==> src/rtl/series_pkg.sv <==
// series_pkg: types shared by the series accumulator slice.
//   state_t : controller state encoding (IDLE, INIT, ACCUM, DONE).
package series_pkg;

    typedef enum logic [1:0] {
        IDLE  = 2'd0,
        INIT  = 2'd1,
        ACCUM = 2'd2,
        DONE  = 2'd3
    } state_t;

endpackage

==> src/rtl/series_datapath.sv <==
// series_datapath: term register b, result register w, term counter and
// sticky overflow for the arithmetic-series accumulator.
//   clk       : clock, all state on rising edge
//   reset     : asynchronous active-low reset
//   init      : load b from first, clear w, counter and overflow
//   acc       : perform one accumulation step (w+=b, b+=stride, cnt++)
//   first     : latched first term
//   stride    : latched term increment
//   n         : latched term count
//   w         : accumulated result
//   overflow  : sticky carry-out flag for the current run
//   last_term : counter has reached n-1 (final accumulation step)
module series_datapath
    import series_pkg::*;
#(
    parameter int unsigned WIDTH = 16,
    parameter int unsigned CNT_W = 8
) (
    input  logic             clk,
    input  logic             reset,
    input  logic             init,
    input  logic             acc,
    input  logic [WIDTH-1:0] first,
    input  logic [WIDTH-1:0] stride,
    input  logic [CNT_W-1:0] n,
    output logic [WIDTH-1:0] w,
    output logic             overflow,
    output logic             last_term
);

    logic [WIDTH-1:0] b;
    logic [CNT_W-1:0] cnt;
    logic [WIDTH:0]   w_sum;
    logic [WIDTH:0]   b_sum;

    // One extra bit on each adder exposes the carry out of WIDTH bits.
    always_comb begin
        w_sum = {1'b0, w} + {1'b0, b};
        b_sum = {1'b0, b} + {1'b0, stride};
    end

    // Terminal compare against n-1 so that the counter never has to reach n;
    // n = 2^CNT_W-1 therefore completes without the counter wrapping.
    always_comb begin
        last_term = (cnt == (n - CNT_W'(1)));
    end

    always_ff @(posedge clk or negedge reset) begin
        if (!reset) begin
            b        <= '0;
            w        <= '0;
            cnt      <= '0;
            overflow <= 1'b0;
        end else if (init) begin
            b        <= first;
            w        <= '0;
            cnt      <= '0;
            overflow <= 1'b0;
        end else if (acc) begin
            w        <= w_sum[WIDTH-1:0];
            b        <= b_sum[WIDTH-1:0];
            cnt      <= cnt + CNT_W'(1);
            overflow <= overflow | w_sum[WIDTH] | b_sum[WIDTH];
        end
    end

endmodule

==> src/rtl/series_accumulator.sv <==
// series_accumulator: computes w = sum_{i=0}^{n-1} (first + i*stride)
// modulo 2^WIDTH under a start/done handshake.
//   clk      : clock, all state on rising edge
//   reset    : asynchronous active-low reset
//   start    : run request, accepted only in IDLE
//   n        : number of terms (latched on accept)
//   first    : first term (latched on accept)
//   stride   : term increment (latched on accept)
//   busy     : high while in INIT or ACCUM
//   done     : one-cycle completion pulse
//   w        : result, held until the next accepted start
//   overflow : sticky carry-out of either adder during the run
module series_accumulator
    import series_pkg::*;
#(
    parameter int unsigned WIDTH = 16,
    parameter int unsigned CNT_W = 8
) (
    input  logic             clk,
    input  logic             reset,
    input  logic             start,
    input  logic [CNT_W-1:0] n,
    input  logic [WIDTH-1:0] first,
    input  logic [WIDTH-1:0] stride,
    output logic             busy,
    output logic             done,
    output logic [WIDTH-1:0] w,
    output logic             overflow
);

    state_t           state;
    logic [CNT_W-1:0] n_q;
    logic [WIDTH-1:0] first_q;
    logic [WIDTH-1:0] stride_q;
    logic             init_stb;
    logic             acc_stb;
    logic             last_term;

    always_comb begin
        init_stb = (state == INIT);
        acc_stb  = (state == ACCUM);
    end

    // busy and done are registered alongside the state so they change
    // exactly on the state transitions that define them.
    always_ff @(posedge clk or negedge reset) begin
        if (!reset) begin
            state    <= IDLE;
            n_q      <= '0;
            first_q  <= '0;
            stride_q <= '0;
            busy     <= 1'b0;
            done     <= 1'b0;
        end else begin
            case (state)
                IDLE: begin
                    if (start) begin
                        n_q      <= n;
                        first_q  <= first;
                        stride_q <= stride;
                        busy     <= 1'b1;
                        state    <= INIT;
                    end
                end
                INIT: begin
                    if (n_q != '0) begin
                        state <= ACCUM;
                    end else begin
                        busy  <= 1'b0;
                        done  <= 1'b1;
                        state <= DONE;
                    end
                end
                ACCUM: begin
                    if (last_term) begin
                        busy  <= 1'b0;
                        done  <= 1'b1;
                        state <= DONE;
                    end
                end
                DONE: begin
                    done  <= 1'b0;
                    state <= IDLE;
                end
                default: begin
                    busy  <= 1'b0;
                    done  <= 1'b0;
                    state <= IDLE;
                end
            endcase
        end
    end

    series_datapath #(
        .WIDTH(WIDTH),
        .CNT_W(CNT_W)
    ) u_datapath (
        .clk       (clk),
        .reset     (reset),
        .init      (init_stb),
        .acc       (acc_stb),
        .first     (first_q),
        .stride    (stride_q),
        .n         (n_q),
        .w         (w),
        .overflow  (overflow),
        .last_term (last_term)
    );

endmodule

==> config.mk <==
export PLATFORM = asap7
export DESIGN_NAME = series_accumulator
export DESIGN_NICKNAME = d
export VERILOG_FILES = /design/src/rtl/series_pkg.sv /design/src/rtl/series_datapath.sv /design/src/rtl/series_accumulator.sv
export SDC_FILE = /design/constraint.sdc
export NUM_CORES = 1
export LEC_CHECK = 0
export ABC_AREA = 1
export BUFFER_PORTS_ARGS = -buffer_cell BUFx4_ASAP7_75t_R
export CAP_MARGIN = 15
export CORE_MARGIN = 1.2
export CORE_UTILIZATION = 60
export CORNER = BC
export CTS_CLUSTER_DIAMETER = 10
export DETAILED_ROUTE_END_ITERATION = 8
export PLACE_DENSITY = 0.82
export SLEW_MARGIN = 5
export SYNTH_ARGS = -nofsm -noshare
export SYNTH_HDL_FRONTEND = slang
export SYNTH_HIERARCHICAL = 1
export SYNTH_MINIMUM_KEEP_SIZE = 0
export SYNTH_SLANG_ARGS = --single-unit
==> constraint.sdc <==
# times in ps, capacitances in fF
create_clock -name clk -period 335 [get_ports clk]
set_input_delay 67 -clock clk [delete_from_list [all_inputs] [get_ports clk]]
set_output_delay 67 -clock clk [all_outputs]
set_load 10 [all_outputs]
## Word-level counts from Yosys, hierarchy flattened

Index checks and enable logic that the tools add are counted.

- Add/subtract/negate cells: 4
- Reduce and logical (&&, ||, !) cells: 9
- Bitwise operators: 2
- Eq/ne operators: 7
- Mux-type cells: 19

Operators with widths:

| cell | number |
|---|---|
| 16-bit two-way mux | 4 |
| 16-bit by 16-bit adder with 17-bit output | 2 |
| 8-bit two-way mux | 2 |
| 8-bit by 1-bit adder with 8-bit output (second input constant) | 1 |
| 8-bit == test | 1 |
| 1-bit two-way mux | 8 |
| 2-bit one-hot mux with 4 select lines | 1 |
| 8-bit nonzero test | 1 |
| 8-bit by 1-bit subtractor with 8-bit output (second input constant) | 1 |
| 1-bit one-hot mux with 3 select lines | 2 |
| 3-bit nonzero test | 2 |
| 2-bit == test (second input constant) | 2 |
| 2-bit two-way mux | 2 |
| 2-bit != test (second input constant) | 2 |
| 2-bit AND reduction | 2 |
| 4-bit AND reduction | 1 |
| 3-bit AND reduction | 1 |
| 2-bit by 1-bit == test with 1-bit output (second input constant) | 1 |
| 2-bit logical NOT | 1 |
| 2-bit by 1-bit != test with 1-bit output (second input constant) | 1 |
| 1-bit bitwise OR | 2 |
| 2-bit nonzero test | 1 |

- Output and inout bits: 19
- Register bits: 85
- Word-level logic and storage cells: 51

## Depth between registers and ports, before layout

Gate-level depths: netlist (run 1).

- Depth in word-level cells: 5
- Gate-level depth with buffers: 15
- Gate-level depth less buffers: 15

## Cells and area by module

Netlist (run 1), hierarchy kept.

Modules (own cells, without submodules):

| module | cells an instance | area each (µm²) | times used | seq. area each (µm²) |
|---|---|---|---|---|
| series_datapath | 547 | 66.193 | 1 | 15.542 |
| series_accumulator | 210 | 30.297 | 1 | 16.680 |

## Least setup slack after synthesis (run 1)

OpenSTA, ideal clock, no wires.

- Kind: register to register
- Start: register n_q[0]
- End: register busy
- Clock period less this slack: 249.3 ps
- Cell stages (with the launch flop): 16
- Setup time: 15.3 ps
- Required time: 319.7 ps
- Path slack: 85.7 ps
- Data arrival time: 234.1 ps
- Buffers on the path: 0
- Cell sequence: DFFASRHQNx1 -> INVx1 -> NOR2x1 -> AND2x2 -> NAND2x1 -> NOR2x1 -> XOR2x2 -> NAND2x1 -> NAND2x1 -> NOR2x1 -> AND2x2 -> AOI21x1 -> INVx1 -> OAI21x1 -> AOI21x1 -> OAI21x1

- Word-level cells in the longest chain between the ends: 4
- Elaborated cells between the ends (all ways): 6
- Classes of those cells: add/sub (1); eq/ne (3); reduce/logical (2)

RTL lines:

| what | line | source |
|---|---|---|
| start, declared | series_accumulator.sv:32 | `logic [CNT_W-1:0] n_q;` |
| start signal, assigned | series_accumulator.sv:58 | `n_q <= n;` |
| 8-bit by 1-bit subtractor with 8-bit output | series_datapath.sv:45 | `last_term = (cnt == (n - CNT_W'(1)));` |
| 8-bit == test | series_datapath.sv:45 |  |
| named net last_term | series_accumulator.sv:37 | `logic last_term;` |
| 2-bit by 1-bit != test with 1-bit output (no source line) | n/a |  |
| 4-bit AND reduction (no source line) | n/a |  |
| end signal, assigned | series_accumulator.sv:52 | `busy <= 1'b0;` |
| end signal, assigned | series_accumulator.sv:61 | `busy <= 1'b1;` |
| end signal, assigned | series_accumulator.sv:69 | `busy <= 1'b0;` |
| end, declared | series_accumulator.sv:25 | `output logic busy,` |

The timed path passes the listed nets, and every way through them passes these cells.
A chain may end at the register's enable or synchronous reset.

## Worst setup path after layout (run 1)

Ends and elaborated chain as after synthesis.

==> flow_summary.toml, run 1 <==
[outcome]
status = "completed"

[setup_path]
critical_path.cell_chain = "INVx1, NOR2x1, AND2x2, NAND2x1, NOR2x1, XOR2x2, NAND2x1, NAND2x1, NOR2x1, AND2x2, AOI21x1, INVx1, OAI21x1, AOI21x1, OAI21x1"
timing.critical_path.max_delay_family = "simple AND/OR/NAND/NOR gates"
critical_path.max_fanout = 4
crit_required_ps = 369
crit_slowest_cell = "DFFASRHQNx1_ASAP7_75t_R"
worstSetupStartpointType = "flop"
timing.critical_path.buf_inv = 2
path_class = "reg2reg"
cp-end-kind = "flop"
critPathMaxStageDelay_ps = 49
critPathArrivalTime_ps = 302

[route]
routed_wire_length_on_m3_um = 888
total_iterations_of_the_first_detailed_routing_run = 4
drt-vias-per-instance = 6.579
drt-m2-wl_um = 664
wire_per_inst_um = 1.750
drt_iter0_markers = 87
routed-wl-m4_um = 126
detail-route-antenna-nets = 0
routed_wirelength_um = 1729
route.vias.total = 6500
detail_route.drc_violations = 0

[logic_synthesis]
synth-warning-count = 33
synth-async-reset-ratio_pct = 100.0
synthDominantCellAreaShare_pct = 33.39
commonest_register_cell_after_synthesis = "DFFASRHQNx1_ASAP7_75t_R"
yosys-top-cells-area = "DFFASRHQNx1_ASAP7_75t_R, OAI21x1_ASAP7_75t_R, NAND2x1_ASAP7_75t_R, NOR2x1_ASAP7_75t_R, INVx1_ASAP7_75t_R"
syn_inst = 757
syn_area_um2 = 96.49
ys_types = 37
synth_seq_area_share_pct = 33.39
avgSynthCellArea_um2 = 0.1275
post-synth-top-area-cell = "DFFASRHQNx1_ASAP7_75t_R"
synth.ff_latch_count = 85

[clocking]
cts.clk_slew.worst_paths_ps = 20
clkLatencyLatePin_ps = 49
post_cts_hold_buffer_count = 0
clock_tree.root_cell = "BUFx4_ASAP7_75t_R"
clock_tree.buffer_depth = 2
clock_tree.htree_level_count = 3
post_cts_resized = 0
clock_tree_from_tritoncts = "done"
clock_sink_count = 85
numCtsBuffers = 9
cts_setup_buffers = 0

[final_layout]
antenna-diode-count = 0
drive_gt1_share_pct = 25.00
fin_nets = 937
area_growth_pct = 12.45
finalCoreUtilization_pct = 69.14
final_design_area_no_fill_um2 = 108.5
finalNonFillerCells = 988

[global_routing]
overflow = 0
grt_max_degree = 86
first_global_vias = 6299
grtUsageTotal_pct = 9.710
grt_first_pass_wirelength_um = 2900

[timing]
final_hold_vio_count = 0
fraction_of_the_cycle_the_final_worst_path_needs_pct = 79.92
rsz0062_at_grt = "false"
period_needed_ps = 267.7
slew-limit-headroom_pct = 32.88
timing.final.max_slew_violations = 0
worst_slew_pin_tran_ps = 214.8
final_number_of_setup_violating_endpoints = 0
totalNegativeSetupSlack_ps = 0
fin_worst_skew_ps = 3.653
fmaxAchievable_mhz = 3735

[floorplan]
die_area_um2 = 227.4
boundaryPins = 62
die-height_um = 15.08
dieWidth_um = 15.08
number_of_placement_rows = 46
floorplan.initialDensity_pct = 61.48
core_um2 = 156.9

[power]
internal-power_mw = 1.864
pwr-share-seq_pct = 22.6
highest_ir_drop_seen_on_vdd_mv = 8.030
switching_share_pct = 49.90
total_power_mw = 3.721
p_switching_mw = 1.857
share_comb_of_total_power_pct = 71.1
power_density_mw_per_mm2 = 34290
part_of_the_power_in_the_clock_network_pct = 6.3
cellLeakagePower_nw = 56.96

[min_path]
hold_class = "in2async"

[job]
timing.max_cap.violations = 0

[place]
gp_routability_congestion = 0.5633
port_buffers = 61
placed_area_um2 = 106.9
place.detailed.hpwl_um = 1369
place_inst = 973
## final timing paths
check,slack (ps),to,from,cells after the start
max in group asynchronous,233,first_q[2],reset,1
setup / recovery,67,busy,n_q[0],15
min in group clk,41,busy,busy,1
hold reg to reg,41,busy,busy,1
setup reg to reg,67,busy,n_q[0],15
hold / removal,35,u_datapath/w[12],reset,1
## registers in the layout, indices dropped and copies added (netlist names)
signal               flops
busy                     1
u_datapath/cnt           8
u_datapath/b            16
u_datapath/overflow      1
stride_q                16
done                     1
state                    2
n_q                      8
u_datapath/w            16
first_q                 16
## area by class of cell
cell class                      count  area (µm²)
Tap cell                           92       2.683
Clock buffer                       12       1.341
Timing Repair Buffer               64       6.488
Clock inverter                      3      0.2479
Fill cell                         865       48.43
Multi-Input combinational cell    507       55.56
Inverter                          140       6.240
Tie cell                           85       3.718
Sequential cell                    85       32.22
## layout by cell type, fill, tap and decap left out, drive strengths merged, types with 10 or more instances in the layout
cell,netlist,layout
NAND2,90,90
AOI21,47,47
TIEHI,2,85
AND3,46,46
BUF,23,76
AO22,10,10
NOR2,83,83
XNOR2,21,21
AND2,22,22
XOR2,37,37
AOI22,10,10
AO21,54,54
INV,140,143
DFFASRHQN,85,85
OAI21,64,64
## synthesized netlist by cell type, drive strengths merged (2+ instances only)
master,number
INV,140
NAND2,90
DFFASRHQN,85
NOR2,83
OAI21,64
AO21,54
AOI21,47
AND3,46
XOR2,37
BUF,23
AND2,22
XNOR2,21
AO22,10
AOI22,10
OA21,7
NOR3,4
AO221,2
AO32,2
FA,2
OAI22,2
TIEHI,2
## power by group through the flow
stage	sequential (mW)	combinational [mW]	clock, mW
floorplan	0.805	2.44	0
global placement	0.845	2.60	0
detailed placement	0.852	2.64	0
CTS	0.841	2.64	0.235
global route	0.855	2.76	0.246
finish	0.841	2.65	0.233
## routing by layer
layer,global-route usage [%],part of all wire (%)
M2,22.15,38
M3,20.10,51
M4,2.097,7.3
M5,2.873,2.8
M6,0,0
M7,0,0
## cell families (layout without fill, tap and decap cells)
kind of cell	Yosys count	after routing	share of synthesized area, %
DFF	85	85	33.39
xor gates and xnor gates	58	58	9.716
and+or+nand+nor	247	247	23.81
buffers and inverters	163	219	8.930
other	2	85	0.09066
adders and majority gates	2	2	0.4231
AOI/OAI and AO/OA	200	200	23.63
## per-stage QoR
stage	hold slack [ps]	setup WS, ps
detailed placement	41.43	72.66
global placement	40.41	78.25
CTS	41.60	68.45
floorplan	36.88	85.68
global route	36.33	56.99
finish	34.62	67.26
Power figures use the tool's default switching activity.
==> run 2, diff against run 1 <==
- ABC_AREA: 1 -> 0
- clock period: 335 -> 280 ps (I/O delays scaled with it)
==> flow_summary.toml, run 2 <==
[outcome]
status = "completed"

[place]
place.detailed.hpwl_um = 1351
port_buffers = 61
dp_worst_setup_slack_ps = 2.033
placed_area_um2 = 104.7
gp_routability_congestion = 0.5516

[power]
power_density_mw_per_mm2 = 41120
total_power_mw = 4.399
cellLeakagePower_nw = 62.16
highest_ir_drop_seen_on_vdd_mv = 9.141

[timing]
fmaxAchievable_mhz = 3600
worst_slew_pin_tran_ps = 189.8
final.setup.worst_slack_ps = 2.231
timing.final.max_slew_violations = 0
rsz0062_at_grt = "true"
finalHoldWorstSlack_ps = 30.02
fraction_of_the_cycle_the_final_worst_path_needs_pct = 99.20
final_number_of_setup_violating_endpoints = 0
fin_worst_skew_ps = 2.797
slew-limit-headroom_pct = 40.70
period_needed_ps = 277.8
totalNegativeSetupSlack_ps = 0
final_hold_vio_count = 0

[setup_path]
crit_required_ps = 316
critical_path.max_fanout = 3
worstSetupStartpointType = "flop"
path_class = "reg2reg"
critPathArrivalTime_ps = 314
r2r_setup_slack_ps = 2
cp-end-kind = "flop"

[clocking]
clock_tree.htree_level_count = 3
numCtsBuffers = 9
clock_tree_from_tritoncts = "done"
clock_tree.root_cell = "BUFx4_ASAP7_75t_R"
cts.clk_slew.worst_paths_ps = 20
clock_tree.buffer_depth = 2
clkLatencyLatePin_ps = 48
clock_sink_count = 85

[logic_synthesis]
ys_types = 49
avgSynthCellArea_um2 = 0.1314
synth_common_cells = "INVx1_ASAP7_75t_R, DFFASRHQNx1_ASAP7_75t_R, AND2x2_ASAP7_75t_R, AND3x1_ASAP7_75t_R, AO21x2_ASAP7_75t_R"
synth_comb_area_leader = "simple AND/OR/NAND/NOR gates"
synth-warning-count = 33
post_synth_and_or_nand_nor_area_fraction_pct = 23.64
commonest_register_cell_after_synthesis = "DFFASRHQNx1_ASAP7_75t_R"
synth_seq_area_share_pct = 34.28
synthAdderAreaFrac_pct = 2.808
compound_cell_area_share_of_the_yosys_netlist_pct = 20.34
yosys-top-cells-area = "DFFASRHQNx1_ASAP7_75t_R, AND2x2_ASAP7_75t_R, XNOR2x2_ASAP7_75t_R, INVx1_ASAP7_75t_R, AO21x2_ASAP7_75t_R"
syn_inst = 715
syn_area_um2 = 93.98
synth-async-reset-ratio_pct = 100.0
synth.ff_latch_count = 85
share_of_the_synthesized_netlist_area_taken_by_xor_and_xnor_gates_pct = 10.15
synthMostInstantiatedCell = "INVx1_ASAP7_75t_R"
synthDominantCellAreaShare_pct = 34.28
post-synth-top-area-cell = "DFFASRHQNx1_ASAP7_75t_R"

[global_routing]
grtUsageTotal_pct = 9.675
overflow = 0
grt_first_pass_wirelength_um = 2881
grt_max_degree = 86
first_global_vias = 6294

[job]
timing.max_cap.violations = 0

[floorplan]
die-height_um = 14.92
floorplan.initialDensity_pct = 62.28
number_of_placement_rows = 45
boundaryPins = 62
die_area_um2 = 222.5
dieWidth_um = 14.92
core_um2 = 150.9

[final_layout]
fin_nets = 898
final_design_area_no_fill_um2 = 107.0
drive_gt1_share_pct = 43.12
area_growth_pct = 13.82
leading_cell_types_in_the_layout_fill_and_taps_excluded = "INVx1_ASAP7_75t_R, DFFASRHQNx1_ASAP7_75t_R, TIEHIx1_ASAP7_75t_R"
antenna-diode-count = 0
layout_commonest_cell = "INVx1_ASAP7_75t_R"
fill_cells = 788

[route]
drt-vias-per-instance = 7.120
total_iterations_of_the_first_detailed_routing_run = 4
route.vias.total = 6750
wire_per_inst_um = 1.868
detail-route-antenna-nets = 0
routed_wirelength_um = 1771
detail_route.drc_violations = 0
drt_iter0_markers = 222

[min_path]
hold_class = "in2async"
-- run 2: layer usage --
metal / wire length [µm] / track usage, % / vias up
M1: - / - / 2567
M2: 645 / 21.87 / 3722
M3: 910 / 20.36 / 420
M4: 180 / 2.394 / 41
M5: 35 / 2.312 / 0
M6: 0 / 0 / 0
M7: 0 / 0 / -
-- run 2: path summary, 6_finish.rpt --
kind	start	to	depth (start not counted)
max	u_datapath/b[0]	u_datapath/b[14]	11
min	reset	u_datapath/w[15]	1
max reg2reg	u_datapath/b[0]	u_datapath/b[14]	11
min reg2reg	busy	busy	1
max in group asynchronous	reset	first_q[1]	1
min in group clk	n[5]	n_q[5]	3
-- run 2: critical path, cell delays in order, from the launching register on --
cell and delay (ps):
DFFASRHQNx1_ASAP7_75t_R 45, INVx1_ASAP7_75t_R 10, AND2x2_ASAP7_75t_R 17, FAx1_ASAP7_75t_R 20, INVx1_ASAP7_75t_R 11, MAJx2_ASAP7_75t_R 22, OA211x2_ASAP7_75t_R 27, OA211x2_ASAP7_75t_R 24
AO22x2_ASAP7_75t_R 24, NAND3x1_ASAP7_75t_R 14, AND5x1_ASAP7_75t_R 32, AO211x2_ASAP7_75t_R 19
-- run 2: area by class of cell --
cell class	count	area (µm²)	share of cell area, %
multi-input cells	488	53.51	50.02
flip-flops and latches	85	32.22	30.12
repair buffers	86	8.471	7.919
inverters	98	4.359	4.075
tie cells	85	3.718	3.476
well taps	90	2.624	2.453
clock buffers	13	1.793	1.676
clock inverters	3	0.2770	0.2590
-- run 2: metrics by stage --
stage	utilization, %	instances
after global placement	69.40	930
after detailed placement	69.40	930
after global routing	70.89	948
after floorplan	-	798
final	70.89	948
after CTS	70.77	946
-- run 2: what timing repair did --
item	CTS	global route
gates resized for setup	0	0
setup endpoints to repair	1	2
pin swaps	3	3
hold buffers	0	0
setup buffers	0	2
-- run 2: cell families after synthesis --
family,count (synthesis)
flops,85
xor+xnor,59
compound gates,169
other cells,2
buf+inv,140
fa+ha+maj,19
simple gates,241
-- run 2: report_power, final --
part	leakage, nW	internal, mW	switching [mW]	total, mW
Clock	1.73	0.172	0.165	0.337
Sequential	9.66	0.757	0.232	0.988
Combinational	50.8	1.61	1.47	3.07
==> run 3, diff against run 2 <==
- CORE_MARGIN: 1.2 -> 1.5
- CORE_UTILIZATION: 60 -> 50
- PLACE_DENSITY: 0.82 -> 0.73
- clock period: 280 -> 240 ps (I/O delays scaled with it)
==> flow_summary.toml, run 3 (same netlist as run 2, synthesis figures left out) <==
[final_layout]
fin_nets = 981
layout_commonest_cell = "BUFx3_ASAP7_75t_R"
multi_input_area_um2 = 53.93
finalCoreUtilization_pct = 62.13
drive_gt1_share_pct = 48.88
leading_cell_types_in_the_layout_fill_and_taps_excluded = "BUFx3_ASAP7_75t_R, INVx1_ASAP7_75t_R, DFFASRHQNx1_ASAP7_75t_R, TIEHIx1_ASAP7_75t_R, AND2x2_ASAP7_75t_R"
fill_cells = 983
seq_area_um2 = 32.22
antenna-diode-count = 0
area_growth_pct = 21.94

[clocking]
clkLatencyLatePin_ps = 48
clock_sink_count = 85
clock_tree.htree_level_count = 3
numCtsBuffers = 9
clock_tree.root_cell = "BUFx4_ASAP7_75t_R"
clock_tree.buffer_depth = 2
cts.clk_slew.worst_paths_ps = 18
clock_tree_from_tritoncts = "done"

[route]
route.vias.total = 7161
detail-route-antenna-nets = 0
drt-m2-wl_um = 779
wire_per_inst_um = 1.939
detail_route.drc_violations = 0
routed-wl-m4_um = 164
drt-vias-per-instance = 6.892
routed_wirelength_um = 2015
total_iterations_of_the_first_detailed_routing_run = 4
drt_iter0_markers = 162
routed_wire_length_on_m3_um = 1031

[min_path]
hold_class = "in2async"

[timing]
rsz0062_at_grt = "true"
period_needed_ps = 276.1
final.setup.worst_slack_ps = -36.13
timing.final.max_slew_violations = 0
finalHoldWorstSlack_ps = 8.601
worst_slew_pin_tran_ps = 159.9
slew-limit-headroom_pct = 50.03
fin_worst_skew_ps = 3.859
final_number_of_setup_violating_endpoints = 15
fraction_of_the_cycle_the_final_worst_path_needs_pct = 115.1
fmaxAchievable_mhz = 3622
final_hold_vio_count = 0

[floorplan]
boundaryPins = 62
dieWidth_um = 16.71
die-height_um = 16.71
core_um2 = 184.4
die_area_um2 = 279.2
number_of_placement_rows = 50
floorplan.initialDensity_pct = 50.96

[power]
highest_ir_drop_seen_on_vdd_mv = 11.25
total_power_mw = 5.507
cellLeakagePower_nw = 68.62
power_density_mw_per_mm2 = 48050

[global_routing]
globalRoute.busiestLayer = "M2"
gr-usage-m4_pct = 2.058
grtUsagem3_pct = 18.31
grt_first_pass_wirelength_um = 3251
grt_max_degree = 58
first_global_vias = 6783
grtUsageTotal_pct = 8.697
grt.m2_usage_pct = 19.88
overflow = 0

[setup_path]
path_class = "reg2reg"
worstSetupStartpointType = "flop"
crit_required_ps = 274
critPathMaxStageDelay_ps = 44
cp-end-kind = "flop"
critical_path.max_fanout = 3
critPathArrivalTime_ps = 310
timing.critical_path.max_delay_family = "compound AO/OA/AOI/OAI gates"
crit_slowest_cell = "DFFASRHQNx1_ASAP7_75t_R"
critical_path.cell_chain = "INVx1, AND2x2, FAx1, INVx1, MAJx2, OA211x2, OA211x2, AO22x2, OR4x1, NAND3x1, AO211x2"
timing.critical_path.buf_inv = 2

[outcome]
failed_checks = "setup timing"
status = "finished, violations left"

[job]
timing.max_cap.violations = 0

[place]
place.detailed.hpwl_um = 1554
port_buffers = 61
gp_routability_congestion = 0.5921
-- run 3: where the power goes --
| part | internal (mW) | leakage (nW) | switching [mW] |
|---|---|---|---|
| combinational | 2.22 | 58.0 | 1.91 |
| clock | 0.110 | 0.913 | 0.176 |
| sequential | 0.882 | 9.66 | 0.215 |
-- run 3: layer usage --
layer	vias up	share of wire [%]
M1	2733	-
M2	4025	39
M3	360	51
M4	43	8.1
M5	0	2.0
M6	0	0
M7	-	0
-- run 3: what timing repair did --
| action | 4_1_cts | 5_1_grt |
|---|---|---|
| setup endpoints to repair | 19 | 22 |
| hold buffers | 0 | 0 |
| setup buffers | 12 | 9 |
| pin swaps | 27 | 22 |
| gates resized for setup | 4 | 5 |
-- run 3: path summary, 6_finish.rpt --
path                                      start          endpoint  slack, ps  cells past startpoint
worst max register to register  u_datapath/b[0]  u_datapath/b[14]        -36                     11
min in group clk                           n[5]            n_q[5]         28                      3
worst min-delay path                      reset      stride_q[15]          9                      1
worst max-delay path            u_datapath/b[0]  u_datapath/b[14]        -36                     11
max in group asynchronous                 reset  u_datapath/b[14]        135                      2
worst min register to register             busy              busy         45                      1
-- run 3: final cells by class --
class | instances | share of cell area, %
Clock buffer | 12 | 0.9924
Clock inverter | 2 | 0.1272
Inverter | 98 | 3.830
Multi-Input combinational cell | 488 | 47.06
Sequential cell | 85 | 28.12
Tap cell | 100 | 2.545
Tie cell | 85 | 3.244
Timing Repair Buffer | 169 | 14.08
-- run 3: metrics by stage --
| step | setup slack [ps] | TNS [ps] | cell area, µm² | cells |
|---|---|---|---|---|
| after floorplan | -47.06 | -207.5 | 97.63 | 798 |
| after detailed placement | -39.56 | -259.7 | 110.9 | 1004 |
| after global placement | -36.43 | -222.1 | 110.9 | 1004 |
| after CTS | -35.66 | -257.3 | 113.7 | 1030 |
| after global routing | -41.94 | -355.2 | 114.6 | 1039 |
| final | -36.13 | -263.4 | 114.6 | 1039 |
